**src/rtl/bl_mux_sequencer.sv**
```systemverilog
`default_nettype none
// ============================================================================
// Module : bl_mux_sequencer
// Brief  : Scans a channel range for the BL_MUX decoder. Each channel gets
//          settle, dwell and sample phases, then a break-before-make gap.
// Rev    : 1.0  initial release
// ============================================================================
module bl_mux_sequencer #(
  parameter int SETTLE_CYCLES = 4,
  parameter int DWELL_CYCLES  = 16,
  parameter int BREAK_CYCLES  = 2,
  parameter int CNT_W         = 8
) (
  input  logic       clk,
  input  logic       rst_n,
  input  logic       start,
  input  logic [2:0] ch_first,
  input  logic [2:0] ch_last,
  input  logic       continuous,
  input  logic       abort,
  input  logic       sample_ack,
  output logic [3:0] control_signal,
  output logic       sample_req,
  output logic [2:0] cur_ch,
  output logic       busy,
  output logic       done
);

  typedef enum logic [2:0] {
    S_IDLE   = 3'd0,
    S_SETUP  = 3'd1,
    S_ACTIVE = 3'd2,
    S_SAMPLE = 3'd3,
    S_BREAK  = 3'd4,
    S_ABORT  = 3'd5
  } state_t;

  localparam logic [CNT_W-1:0] c_settle_last = CNT_W'(SETTLE_CYCLES - 1);
  localparam logic [CNT_W-1:0] c_dwell_last  = CNT_W'(DWELL_CYCLES - 1);
  localparam logic [CNT_W-1:0] c_break_last  = CNT_W'(BREAK_CYCLES - 1);

  state_t           r_state, w_state_nxt;
  logic [CNT_W-1:0] r_cnt, w_cnt_nxt;
  logic [2:0]       r_first, w_first_nxt;
  logic [2:0]       r_last, w_last_nxt;
  logic [2:0]       r_ch, w_ch_nxt;
  logic             r_cont, w_cont_nxt;
  logic             r_en, w_en_nxt;
  logic             r_req, w_req_nxt;
  logic             r_busy, w_busy_nxt;
  logic             r_done, w_done_nxt;

  always_ff @(posedge clk or negedge rst_n) begin
    if (!rst_n) begin
      r_state <= S_IDLE;
      r_cnt   <= '0;
      r_first <= 3'd0;
      r_last  <= 3'd0;
      r_ch    <= 3'd0;
      r_cont  <= 1'b0;
      r_en    <= 1'b0;
      r_req   <= 1'b0;
      r_busy  <= 1'b0;
      r_done  <= 1'b0;
    end else begin
      r_state <= w_state_nxt;
      r_cnt   <= w_cnt_nxt;
      r_first <= w_first_nxt;
      r_last  <= w_last_nxt;
      r_ch    <= w_ch_nxt;
      r_cont  <= w_cont_nxt;
      r_en    <= w_en_nxt;
      r_req   <= w_req_nxt;
      r_busy  <= w_busy_nxt;
      r_done  <= w_done_nxt;
    end
  end

  // Every transition that moves the address also has EN low on both sides.
  always_comb begin
    w_state_nxt = r_state;
    w_cnt_nxt   = r_cnt + 1'b1;
    w_first_nxt = r_first;
    w_last_nxt  = r_last;
    w_ch_nxt    = r_ch;
    w_cont_nxt  = r_cont;
    w_en_nxt    = r_en;
    w_req_nxt   = r_req;
    w_busy_nxt  = r_busy;
    w_done_nxt  = 1'b0;

    if (abort && r_state != S_IDLE && r_state != S_ABORT) begin
      w_state_nxt = S_ABORT;
      w_cnt_nxt   = '0;
      w_en_nxt    = 1'b0;
      w_req_nxt   = 1'b0;
    end else begin
      case (r_state)
        S_IDLE: begin
          w_cnt_nxt = '0;
          if (start) begin
            w_first_nxt = ch_first;
            w_last_nxt  = ch_last;
            w_cont_nxt  = continuous;
            w_ch_nxt    = ch_first;
            w_en_nxt    = 1'b0;
            w_busy_nxt  = 1'b1;
            w_state_nxt = S_SETUP;
          end
        end
        S_SETUP: begin
          if (r_cnt == c_settle_last) begin
            w_cnt_nxt   = '0;
            w_en_nxt    = 1'b1;
            w_state_nxt = S_ACTIVE;
          end
        end
        S_ACTIVE: begin
          if (r_cnt == c_dwell_last) begin
            w_cnt_nxt   = '0;
            w_req_nxt   = 1'b1;
            w_state_nxt = S_SAMPLE;
          end
        end
        S_SAMPLE: begin
          w_cnt_nxt = r_cnt;
          if (sample_ack) begin
            w_cnt_nxt   = '0;
            w_req_nxt   = 1'b0;
            w_en_nxt    = 1'b0;
            w_state_nxt = S_BREAK;
          end
        end
        S_BREAK: begin
          if (r_cnt == c_break_last) begin
            w_cnt_nxt = '0;
            if (r_ch != r_last) begin
              w_ch_nxt    = r_ch + 3'd1;
              w_state_nxt = S_SETUP;
            end else if (r_cont) begin
              w_ch_nxt    = r_first;
              w_state_nxt = S_SETUP;
            end else begin
              w_ch_nxt    = 3'd0;
              w_busy_nxt  = 1'b0;
              w_done_nxt  = 1'b1;
              w_state_nxt = S_IDLE;
            end
          end
        end
        S_ABORT: begin
          w_cnt_nxt   = '0;
          w_ch_nxt    = 3'd0;
          w_en_nxt    = 1'b0;
          w_req_nxt   = 1'b0;
          w_busy_nxt  = 1'b0;
          w_state_nxt = S_IDLE;
        end
        default: begin
          w_cnt_nxt   = '0;
          w_ch_nxt    = 3'd0;
          w_en_nxt    = 1'b0;
          w_req_nxt   = 1'b0;
          w_busy_nxt  = 1'b0;
          w_state_nxt = S_IDLE;
        end
      endcase
    end
  end

  assign control_signal = {r_en, r_ch};
  assign cur_ch         = r_ch;
  assign sample_req     = r_req;
  assign busy           = r_busy;
  assign done           = r_done;

endmodule
`default_nettype wire

```
**config.mk**
```make
export PLATFORM = ihp-sg13g2
export DESIGN_NAME = bl_mux_sequencer
export DESIGN_NICKNAME = d
export VERILOG_FILES = /design/src/rtl/bl_mux_sequencer.sv
export SDC_FILE = /design/constraint.sdc
export NUM_CORES = 1
export LEC_CHECK = 0
export BUFFER_PORTS_ARGS = -buffer_cell sg13g2_buf_4
export CAP_MARGIN = 20
export CORE_ASPECT_RATIO = 1.1
export CORE_UTILIZATION = 40
export DETAILED_ROUTE_END_ITERATION = 12
export GPL_TIMING_DRIVEN = 0
export PLACE_DENSITY = 0.64
export SLEW_MARGIN = 20
export SYNTH_ARGS = -nofsm -noshare
export SYNTH_HDL_FRONTEND = slang
export SYNTH_SLANG_ARGS = --single-unit
```
**constraint.sdc**
```tcl
create_clock -name clk -period 1.45 [get_ports clk]
set_input_delay 0.29 -clock clk [delete_from_list [all_inputs] [get_ports clk]]
set_output_delay 0.29 -clock clk [all_outputs]
set_load 0.02 [all_outputs]
```
# Word-level counts from Yosys, hierarchy flattened
# Index checks and enable logic that the tools add are counted.
totals:
  reg_bits: 25
  input_bits: 12
  out_inout_bits: 10
  wordCells: 85
op_classes:
  add_sub_neg: 2
  n_eq_ne: 20
  muxes: 38
  n_bitwise: 2
  reduce_logical: 13
op_table:
  columns: ["operator", "n"]
  rows:
  - ["8-bit two-way mux", 5]
  - ["8-bit case mux with 4 select lines", 1]
  - ["3-bit two-way mux", 10]
  - ["3-bit inequality test (second input constant)", 6]
  - ["1-bit two-way mux", 17]
  - ["3-bit case mux with 5 select lines", 1]
  - ["3-bit case mux with 3 select lines", 1]
  - ["8-bit by 1-bit adder with 8-bit output (second input constant)", 1]
  - ["8-bit by 1-bit == test with 1-bit output (second input constant)", 1]
  - ["8-bit by 2-bit == test with 1-bit output (second input constant)", 1]
  - ["8-bit by 4-bit == test with 1-bit output (second input constant)", 1]
  - ["2-bit inequality test (second input constant)", 4]
  - ["4-bit AND reduction", 2]
  - ["3-bit by 2-bit == test with 1-bit output (second input constant)", 2]
  - ["1-bit case mux with 3 select lines", 2]
  - ["3-bit AND reduction", 2]
  - ["6-bit AND reduction", 1]
  - ["3-bit OR reduction", 2]
  - ["5-bit AND reduction", 1]
  - ["2-bit by 1-bit inequality test with 1-bit output (second input constant)", 2]
  - ["1-bit case mux with 4 select lines", 1]
  - ["3-bit by 1-bit adder with 3-bit output (second input constant)", 1]
  - ["3-bit by 1-bit == test with 1-bit output (second input constant)", 1]
  - ["3-bit == test (second input constant)", 1]
  - ["other kinds (6)", 8]

# Longest topological paths before layout
# Gate-level depths: netlist of the first run.
logic_depth:
  ltp_word: 5
  mapped_depth: 7
  mapped_depth_nobuf: 5

# Worst setup path after synthesis of the first run
# OpenSTA, ideal clock, no wires.
synth_path:
  path_kind: "reg-to-reg"
  start: "register r_ch[1], in the netlist cur_ch[1]"
  end: "register r_ch[0], in the netlist cur_ch[0]"
  setup_ns: 0.118
  arrival_ns: 1.004
  required_time_ns: 1.332
  setup_slack_ns: 0.327
  path_stages_with_launch: 6
  n_path_buf: 0
  synth_period_minus_slack_ns: 1.123
  cell_sequence: "dfrbpq_1 xor2_1 nor3_1 mux2_1 o21ai_1 mux2_1"
synth_via:
  elab_chain_len: 4
synth_rtl:
  columns: ["element", "line_no", "source"]
  rows:
  - ["from (decl)", "46", "logic [2:0] r_ch, w_ch_nxt;"]
  - ["from (signal assigned)", "70", "r_ch <= w_ch_nxt;"]
  - ["3-bit inequality test", "137", "if (r_ch != r_last) begin"]
  - ["3-bit two-way mux", "137", null]
  - ["3-bit two-way mux", "135", "if (r_cnt == c_break_last) begin"]
  - ["3-bit case mux with 3 select lines", "98", "case (r_state)"]
# No other way between the ends. The select of a mux whose other input is x is not followed.
# A chain may end at the register's enable or synchronous reset.

# Final worst setup path of the first run
layout_path:
  start: "register r_state[0]"
  end: "register r_state[0]"
layout_via:
  elab_chain_len: 5
  elab_cells_between_ends: 17
  classes_between: "eq/ne: 10; mux: 2; reduce/logical: 5"
layout_rtl:
  columns: ["element", "line_no", "source"]
  rows:
  - ["from (decl)", "42", "state_t r_state, w_state_nxt;"]
  - ["from (signal assigned)", "66", "r_state <= w_state_nxt;"]
  - ["3-bit nonzero test", "92", "if (abort && r_state != S_IDLE && r_state != S_ABORT) begin"]
  - ["1-bit logical AND (2 in a row)", "92", null]
  - ["3-bit inequality test (no line)", null, null]
  - ["5-bit AND reduction (no line)", null, null]
# Parallel ways exist; a longest one is shown, timed or not.

==> results of run 1 <==
==> kinds of logic after synthesis <==
family	Yosys count	synth area share
AND/OR/NAND/NOR	68	0.234
AO/OA/AOI/OAI	28	0.109
flip-flops	25	0.460
buffers and inverters	18	0.0490
multiplexers	13	0.0886
XOR/XNOR	11	0.0599
==> cell usage after synthesis, types with 5 or more instances <==
| cell | number | area [um2] |
|---|---|---|
| mux2_1 | 13 | 236 |
| nand2b_1 | 7 | 63.5 |
| buf_1 | 6 | 43.5 |
| o21ai_1 | 11 | 99.8 |
| nand2_1 | 15 | 109 |
| inv_1 | 10 | 54.4 |
| nor3_1 | 6 | 54.4 |
| nor2_1 | 14 | 102 |
| nand4_1 | 5 | 54.4 |
| xor2_1 | 9 | 131 |
| a21oi_1 | 7 | 63.5 |
| dfrbpq_1 | 25 | 1220 |
==> sequential cells by signal (all words and copies together) (netlist names) <==
register / flops
busy: 1
cur_ch: 3
done: 1
r_cnt: 8
r_cont: 1
r_en: 1
r_first: 3
r_last: 3
r_state: 3
sample_req: 1
==> power by group through the flow <==
stage               registers (mW)  clock network [mW]  logic, mW
CTS                           1.33               0.303       1.01
global route                  1.35               0.325       1.15
global placement              1.33                   0      0.976
finish                        1.32               0.292       1.04
floorplan                     1.33                   0      0.724
detailed placement            1.34                   0       1.00
==> final timing paths <==
kind	endpoint	cells after the start
max	r_state[0]	8
min	r_cont	2
max reg2reg	r_state[0]	8
min reg2reg	r_en	2
max in group asynchronous	busy	4
min in group asynchronous	r_state[1]	2
==> worst reg2reg max path: cells and delay by family, from the launching register on <==
| kind | cells | stage delay [ns] |
|---|---|---|
| buffers and inverters | 4 | 0.47 |
| and+or+nand+nor | 1 | 0.27 |
| AOI/OAI and AO/OA | 3 | 0.28 |
| DFF | 1 | 0.20 |
==> per-stage QoR <==
| step | instance area (um2) | worst slack, ns |
|---|---|---|
| 6_report | 3150 | 0.0930 |
| 5_1_grt | 3150 | -0.0169 |
| 4_1_cts | 3120 | 0.0225 |
| 3_5_place_dp | 3030 | -0.0220 |
| 3_3_place_gp | 2970 | 0.0289 |
| 2_1_floorplan | 2660 | 0.327 |
==> what timing repair did <==
item / CTS / global route
gates resized for setup: 0 / 2
endpoints found under the setup margin: 0 / 8
setup buffers: 0 / 3
==> routing by layer <==
layer,wire length (um),track usage,part of all wire,vias up
Metal1,-,-,-,666
Metal2,2580,0.141,0.53,603
Metal3,2130,0.0817,0.44,33
Metal4,139,0,0.029,0
Metal5,0,0,0,-
==> area by class of cell <==
cell class | count | area [um2]
buffer | 8 | 76.2
clock buffer | 5 | 72.6
clock inverter | 3 | 16.3
fill | 392 | 3270
inverter | 10 | 54.4
multi-input combinational | 120 | 1320
sequential | 25 | 1220
timing repair buffer | 32 | 388
==> impl_metrics.toml, run 1 <==
[run_status]
outcome = "finished, final reports clean"

[critical_path]
critPathLaunch = "r_state[0]"
kind_of_end_point_of_the_critical_path = "flip-flop"
crit_path_max_fanout = 8
critPathBufInv = 4
critPathTopFamily = "buffers and inverters"
timing.critical_path.required_ns = 1.51
criticalPathCategory = "reg2reg"
path_cells = "buf_8, buf_1, inv_1, nor4_2, a221oi_1, buf_2, a21o_1, o21ai_1"
worst-r2r-setup-slack_ns = 0.09
slowest_stage = "nor4_2"
max_stage_delay_ns = 0.27
critical_path.startpoint_type = "flip-flop"
ff_to_ff_start = "r_state[0]"
timing.critical_path.arrival_ns = 1.42

[global_routing]
grt_pass1_wl_mm = 7.93
grt_overflow_total = 0
grt_max_degree = 9
globalRouteTotalUtil = 0.0538
grt_antenna_before_repair = 0
first_global_vias = 1286

[cells_and_area]
diodes = 0
commonest_non_fill_non_tap_cell_in_the_layout = "buf_4"
area.growth.synth_to_final_pct = 18.3
final_design_utilization = 0.490
fraction_of_layout_cells_with_a_size_suffix_above_1 = 0.177
finalNetCount = 214
layout_common_cells = "buf_4 (26), dfrbpq_1 (25), buf_1 (15)"
layout.cells.non_filler = 203

[route]
route.detailed.vias_per_inst = 6.41
drt-pass1-iter-count = 4
initialDrtViolationCount = 102
antenna_violating_nets_post_route = 0
finalWirelength_mm = 4.84
drt-wirelength-per-cell_um = 23.9
dr_total_vias = 1302
drcViolationCount = 0

[die]
core_um2 = 6430
die_y_um = 121
floorplan.tapcells = 0
die_area_um2 = 13600
die_width_um = 113
floorplan.io_pins = 22
initial_utilization = 0.414
rows = 22

[pwr]
combinationalPowerShare = 0.392
max-vdd-ir-drop_uv = 4630
swShare = 0.297
power.clock.fraction = 0.110
power_density_nw_per_um2 = 843
power.static_leakage_nw = 220
power.sequential.fraction = 0.499
p_sw_mw = 0.790
finalPower_mw = 2.66
internal-power_mw = 1.87

[clock_network]
clkTransAtPathRegs_ns = 0.05
ctsHoldBuffers = 0
cts_inserted_buffers = 5
worstSkewPairLatency_ns = 0.20
numClockSinks = 25
root_buffer = "buf_4"
maximum_buffer_depth_of_the_clock_tree = 2
cts_tree = "done"
cts_max_level = 2

[synthesis]
ys_ff_latch = 25
synthesis.instances = 163
mappedNetlistArea_um2 = 2660
yosys_warnings = 1
postSynth.topFlopCell = "dfrbpq_1"
synthDistinctLibCells = 28
synthesis.area_per_instance_um2 = 16.3
synthesis.nets = 175
seq_area_frac_synth = 0.460

[min_path]
worstHoldStart = "continuous"
min-delay-path-class = "in2reg"

[timing]
finalSetupViolCount = 0
final_period_minus_worst_setup_slack_ns = 1.36
max_freq_ghz = 0.737
fin_skew_ns = 0.00631
hold_viol = 0
fanout_violations = 0
worst_tran_pin_value_ns = 0.340
final.setup.tns_ns = 0
final_min_period_over_clock_period = 0.936
final.hold.worst_slack_ns = 0.285
worst_slew_margin_rel = 0.864
report.final.slew_viol_count = 0

[placed_design]
post-place-cells = 192
port-buffer-count = 21
dp_hpwl_mm = 3.73
final_wtd_congestion = 0.455

[run]
maxCapViolations = 0
(Power assumes the default switching activity.)
==> run 2, diff against run 1 <==
--- a/config.mk
+++ b/config.mk
@@ -7,11 +7,13 @@
 export LEC_CHECK = 0
 export BUFFER_PORTS_ARGS = -buffer_cell sg13g2_buf_4
 export CAP_MARGIN = 20
+export CELL_PAD_IN_SITES_DETAIL_PLACEMENT = 2
+export CELL_PAD_IN_SITES_GLOBAL_PLACEMENT = 2
 export CORE_ASPECT_RATIO = 1.1
-export CORE_UTILIZATION = 40
+export CORE_UTILIZATION = 38
 export DETAILED_ROUTE_END_ITERATION = 12
 export GPL_TIMING_DRIVEN = 0
-export PLACE_DENSITY = 0.64
+export PLACE_DENSITY = 0.85
 export SLEW_MARGIN = 20
 export SYNTH_ARGS = -nofsm -noshare
 export SYNTH_HDL_FRONTEND = slang
==> impl_metrics.toml, run 2 (synthesized netlist as in run 1, its figures left out) <==
[global_routing]
gr-max-usage-layer = "Metal2"
grt_antenna_before_repair = 0
first_global_vias = 1396
grt.metal2_usage = 0.158
globalRouteTotalUtil = 0.0619
grt_max_degree = 9
grt_pass1_wl_mm = 9.66
global_route_track_usage_on_metal3 = 0.0952
grt_overflow_total = 0
fraction_of_metal4_tracks_used_by_global_routing = 0

[route]
antenna_violating_nets_post_route = 0
initialDrtViolationCount = 116
route.detailed.vias_per_inst = 6.30
drt-wirelength-per-cell_um = 29.5
finalWirelength_mm = 5.96
drcViolationCount = 0
drt-pass1-iter-count = 4
dr_total_vias = 1272

[die]
floorplan.tapcells = 0
die_width_um = 115
rows = 22
die_area_um2 = 14100
floorplan.io_pins = 22
core_um2 = 6590
initial_utilization = 0.404
die_y_um = 123

[cells_and_area]
finalNetCount = 213
fraction_of_layout_cells_with_a_size_suffix_above_1 = 0.183
commonest_non_fill_non_tap_cell_in_the_layout = "buf_4"
fillers = 429
layout.cell_area.non_filler_um2 = 3150
layout_common_cells = "buf_4 (26), dfrbpq_1 (25), nand2_1 (14), nor2_1 (14)"
diodes = 0
area.growth.synth_to_final_pct = 18.1
largest-register = "r_cnt"
largest_register_ff_count = 8

[min_path]
worstHoldStart = "ch_last[1]"
holdPathStages = 2
min-delay-path-class = "in2reg"
worst_hold_path.endpoint = "r_last[1]"

[critical_path]
reg2regPathDepth = 7
crit_path_max_fanout = 8
timing.critical_path.required_ns = 1.52
ff_to_ff_start = "r_state[1]"
kind_of_end_point_of_the_critical_path = "flip-flop"
timing.critical_path.arrival_ns = 1.41
worst-r2r-setup-slack_ns = 0.11
critical_path.startpoint_type = "flip-flop"
r2r-end = "r_en"
criticalPathCategory = "reg2reg"

[clock_network]
cts_tree = "done"
numClockSinks = 25
ctsHoldBuffers = 0
clkTransAtPathRegs_ns = 0.06
cts_inserted_buffers = 5
root_buffer = "buf_4"
cts_max_level = 2
worstSkewPairLatency_ns = 0.20
maximum_buffer_depth_of_the_clock_tree = 2

[placed_design]
dp_hpwl_mm = 4.50
place_ws_ns = -0.0230
port-buffer-count = 21
final_wtd_congestion = 0.457
placement.cell_area_um2 = 3030

[run]
maxCapViolations = 0

[pwr]
power_density_nw_per_um2 = 866
power.static_leakage_nw = 227
max-vdd-ir-drop_uv = 4120

[timing]
worst_tran_pin_value_ns = 0.371
fanout_violations = 0
finalSetupViolCount = 0
worst_slew_margin_rel = 0.852
layout_setup_ws_ns = 0.111
grt_setup_unrepaired = "no"
max_freq_ghz = 0.747
hold_viol = 0
final_period_minus_worst_setup_slack_ns = 1.34
report.final.slew_viol_count = 0
final_min_period_over_clock_period = 0.924
fin_skew_ns = 0.0103

[run_status]
outcome = "finished, final reports clean"
==> run 2: cell count changes in the layout (fill, tap and decap cells not counted) <==
| cell | before | now |
|---|---|---|
| buf_2 | 3 | 4 |
| buf_1 | 15 | 13 |
==> run 2: cell type report <==
| cell class | instances | area [um2] | share of cell area |
|---|---|---|---|
| multi-input cells | 120 | 1320 | 0.419 |
| flip-flops and latches | 25 | 1220 | 0.389 |
| plain buffers | 8 | 76.2 | 0.0242 |
| inverters | 10 | 54.4 | 0.0173 |
| clock inverters | 3 | 16.3 | 0.00519 |
| clock buffers | 5 | 72.6 | 0.0231 |
| repair buffers | 31 | 383 | 0.122 |
==> run 2: critical path, stage by stage, from the launching register on <==
cell and delay [ns]:
dfrbpq_1 0.20, buf_2 0.09, buf_2 0.13, nor3_2 0.08
buf_2 0.14, a221oi_1 0.31, nand3_1 0.19, o21ai_1 0.07
==> run 2: metal layers <==
metal	share of wire	vias up	wire length (um)
Metal2	0.58	587	3450
Metal4	0.018	2	106
Metal1	-	659	-
Metal3	0.40	24	2400
Metal5	0.00034	-	2
==> run 2: power breakdown <==
| part | total [mW] | switching (mW) | internal [mW] |
|---|---|---|---|
| Clock | 0.299 | 0.164 | 0.134 |
| Sequential | 1.34 | 0.122 | 1.21 |
| Combinational | 1.09 | 0.572 | 0.520 |
==> run 2: worst max path at each step <==
stage | from | to | slack [ns] | depth (start not counted)
after global placement | abort | r_state[0] | 0.05 | 6
final | r_state[1] | r_en | 0.11 | 7
after floorplan | cur_ch[1] | cur_ch[0] | 0.33 | 5
after global routing | r_cnt[4] | r_en | 0.01 | 5
after CTS | r_state[1] | r_en | 0.008 | 7
after detailed placement | abort | r_en | -0.02 | 7
==> run 2: timing repair <==
item	CTS	global route
pin swaps	1	4
setup endpoints to repair	6	16
setup buffers	0	2
resized for setup	2	3
==> run 2: metrics by stage <==
stage / hold slack [ns] / total power [mW] / TNS (ns) / util / instances
2_1_floorplan: 0.275 / 2.05 / 0 / - / 163
3_3_place_gp: 0.292 / 2.32 / 0 / 0.451 / 184
3_5_place_dp: 0.304 / 2.39 / -0.0557 / 0.460 / 192
4_1_cts: 0.276 / 2.71 / 0 / 0.475 / 200
5_1_grt: 0.263 / 2.91 / 0 / 0.478 / 202
6_report: 0.285 / 2.72 / 0 / 0.478 / 202
==> run 3, diff against run 2 <==
--- a/config.mk
+++ b/config.mk
@@ -5,12 +5,14 @@
 export SDC_FILE = /design/constraint.sdc
 export NUM_CORES = 1
 export LEC_CHECK = 0
+export ABC_AREA = 1
+export ABC_CLOCK_PERIOD_IN_PS = 1450
 export BUFFER_PORTS_ARGS = -buffer_cell sg13g2_buf_4
 export CAP_MARGIN = 20
 export CELL_PAD_IN_SITES_DETAIL_PLACEMENT = 2
 export CELL_PAD_IN_SITES_GLOBAL_PLACEMENT = 2
 export CORE_ASPECT_RATIO = 1.1
-export CORE_UTILIZATION = 38
+export CORE_UTILIZATION = 36
 export DETAILED_ROUTE_END_ITERATION = 12
 export GPL_TIMING_DRIVEN = 0
 export PLACE_DENSITY = 0.85
==> impl_metrics.toml, run 3 <==
[route]
drt-pass1-iter-count = 4
dr_total_vias = 1361
finalWirelength_mm = 5.93
drcViolationCount = 0
route.detailed.vias_per_inst = 5.92
antenna_violating_nets_post_route = 0
initialDrtViolationCount = 80
drt-wirelength-per-cell_um = 25.8

[timing]
fanout_violations = 0
final_period_minus_worst_setup_slack_ns = 1.29
finalSetupViolCount = 0
grt_setup_unrepaired = "no"
worst_slew_margin_rel = 0.900
max_freq_ghz = 0.774
layout_setup_ws_ns = 0.159
final.hold.worst_slack_ns = 0.279
hold_viol = 0
report.final.slew_viol_count = 0
fin_skew_ns = 0.00718
final_min_period_over_clock_period = 0.891
worst_tran_pin_value_ns = 0.252
final.setup.tns_ns = 0

[critical_path]
timing.critical_path.required_ns = 1.54
worst-r2r-setup-slack_ns = 0.16
crit_path_max_fanout = 6
timing.critical_path.arrival_ns = 1.38
kind_of_end_point_of_the_critical_path = "flip-flop"
critical_path.startpoint_type = "flip-flop"
criticalPathCategory = "reg2reg"

[global_routing]
first_global_vias = 1523
grt_overflow_total = 0
grt_pass1_wl_mm = 9.91
grt_max_degree = 9
globalRouteTotalUtil = 0.0601
grt_antenna_before_repair = 0

[synthesis]
yosys.area.top_type = "dfrbpq_1"
synth_compound_area_frac = 0.0673
synthDistinctLibCells = 24
ys_ff_latch = 25
yosys_warnings = 1
yosys-top-cells-count = "nand2_1 (54), dfrbpq_1 (25), nor2_1 (23), inv_1 (17), a21oi_1 (14)"
seq_area_frac_synth = 0.455
synthesis.area_per_instance_um2 = 13.7
fraction_of_synthesized_cell_area_taken_by_the_top_area_cell_type = 0.455
post_synth_and_or_nand_nor_area_fraction = 0.341
yosys-top-cells-area = "dfrbpq_1 (45%), nand2_1 (15%), nor2_1 (6.2%), a21oi_1 (4.7%), nand3_1 (4.4%)"
synthesis.nets = 208
post_synthesis_xor_xnor_area_fraction = 0.0431
synthesis.instances = 196
postSynth.topFlopCell = "dfrbpq_1"
yosys.cell_count.top_type = "nand2_1"
mappedNetlistArea_um2 = 2690
dominant_combinational_cell_family_by_area_after_synthesis = "simple AND/OR/NAND/NOR gates"
yosys-mux-area-fraction = 0.0269

[cells_and_area]
layout_common_cells = "nand2_1 (54), buf_4 (27), dfrbpq_1 (25)"
area.growth.synth_to_final_pct = 16.0
largest-register = "r_cnt"
commonest_non_fill_non_tap_cell_in_the_layout = "nand2_1"
diodes = 0
finalNetCount = 241
largest_register_ff_count = 8
layout.cells.non_filler = 230
fraction_of_layout_cells_with_a_size_suffix_above_1 = 0.191
final_design_utilization = 0.438

[die]
core_um2 = 7140
floorplan.tapcells = 0
initial_utilization = 0.378
die_width_um = 117
die_y_um = 126
floorplan.io_pins = 22
rows = 23
die_area_um2 = 14800

[clock_network]
root_buffer = "buf_4"
cts_inserted_buffers = 5
clkTransAtPathRegs_ns = 0.05
cts_resized = 0
worstSkewPairLatency_ns = 0.20
cts_max_level = 2
ctsHoldBuffers = 0
maximum_buffer_depth_of_the_clock_tree = 2
cts_tree = "done"
post-cts-setup-buffer-count = 0
numClockSinks = 25

[placed_design]
post-place-cells = 222
final_wtd_congestion = 0.469
port-buffer-count = 21
place_ws_ns = 0.132
dp_hpwl_mm = 4.68

[pwr]
max-vdd-ir-drop_uv = 5450
power.static_leakage_nw = 258
power_density_nw_per_um2 = 907

[run]
maxCapViolations = 0

[min_path]
min-delay-path-class = "in2reg"

[run_status]
outcome = "finished, final reports clean"
-- run 3: cell types whose count changed in the layout (fill, tap and decap cells not counted), sizes merged, moves of 4 or more --
cell / before / now
buf: 44 / 36
o21ai: 11 / 6
inv: 13 / 26
nor2: 14 / 24
a21oi: 7 / 14
a21o: 4 / 0
nand3: 4 / 13
nand4: 5 / 0
xnor2: 2 / 7
xor2: 9 / 1
mux2: 13 / 4
nand2: 16 / 58
-- run 3: logic make-up after synthesis --
family,after synthesis
AOI/OAI and AO/OA,20
xor gates and xnor gates,8
buffers and inverters,28
DFF,25
muxes,4
and+or+nand+nor,111
-- run 3: final cells by class --
type,instances,area [um2]
flip-flops and latches,25,1220
fillers,499,4010
clock inverters,3,16.3
clock buffers,5,72.6
inverters,23,136
repair buffers,26,341
plain buffers,5,43.5
multi-input cells,143,1290
-- run 3: routing by layer --
| layer | wire length, um | vias up | share of wire | global-route usage |
|---|---|---|---|---|
| Metal1 | - | 708 | - | - |
| Metal2 | 3270 | 628 | 0.55 | 0.158 |
| Metal5 | 6 | - | 0.0010 | 0 |
| Metal4 | 84 | 2 | 0.014 | 0 |
| Metal3 | 2570 | 23 | 0.43 | 0.0910 |
-- run 3: critical path: stages (launching register included) --
cell and delay [ns]:
dfrbpq_1 0.26, inv_2 0.07, nand3_1 0.20, nor2_1 0.19, nand2_1 0.12, and2_1 0.11
buf_4 0.09, nand2_2 0.04, nand2_1 0.06, nand2_1 0.05
-- run 3: report_power, final --
part	internal, mW	total [mW]	switching [mW]
clock	0.134	0.296	0.161
sequential	1.25	1.41	0.159
combinational	0.488	1.13	0.639
total	1.87	2.83	0.959
-- run 3: metrics by stage --
stage | instance area, um2 | power, mW
6_report | 3120 | 2.83
5_1_grt | 3120 | 3.04
4_1_cts | 3120 | 2.86
3_5_place_dp | 3040 | 2.54
3_3_place_gp | 3000 | 2.47
2_1_floorplan | 2690 | 2.14
-- run 3: final timing paths --
| check | start | end | depth (start not counted) |
|---|---|---|---|
| min | ch_first[1] | r_first[1] | 3 |
| max reg2reg | r_state[2] | r_state[0] | 9 |
| max in group asynchronous | rst_n | done | 4 |
| min in group asynchronous | rst_n | r_first[1] | 2 |
| min reg2reg | r_en | r_en | 2 |
| max | r_state[2] | r_state[0] | 9 |
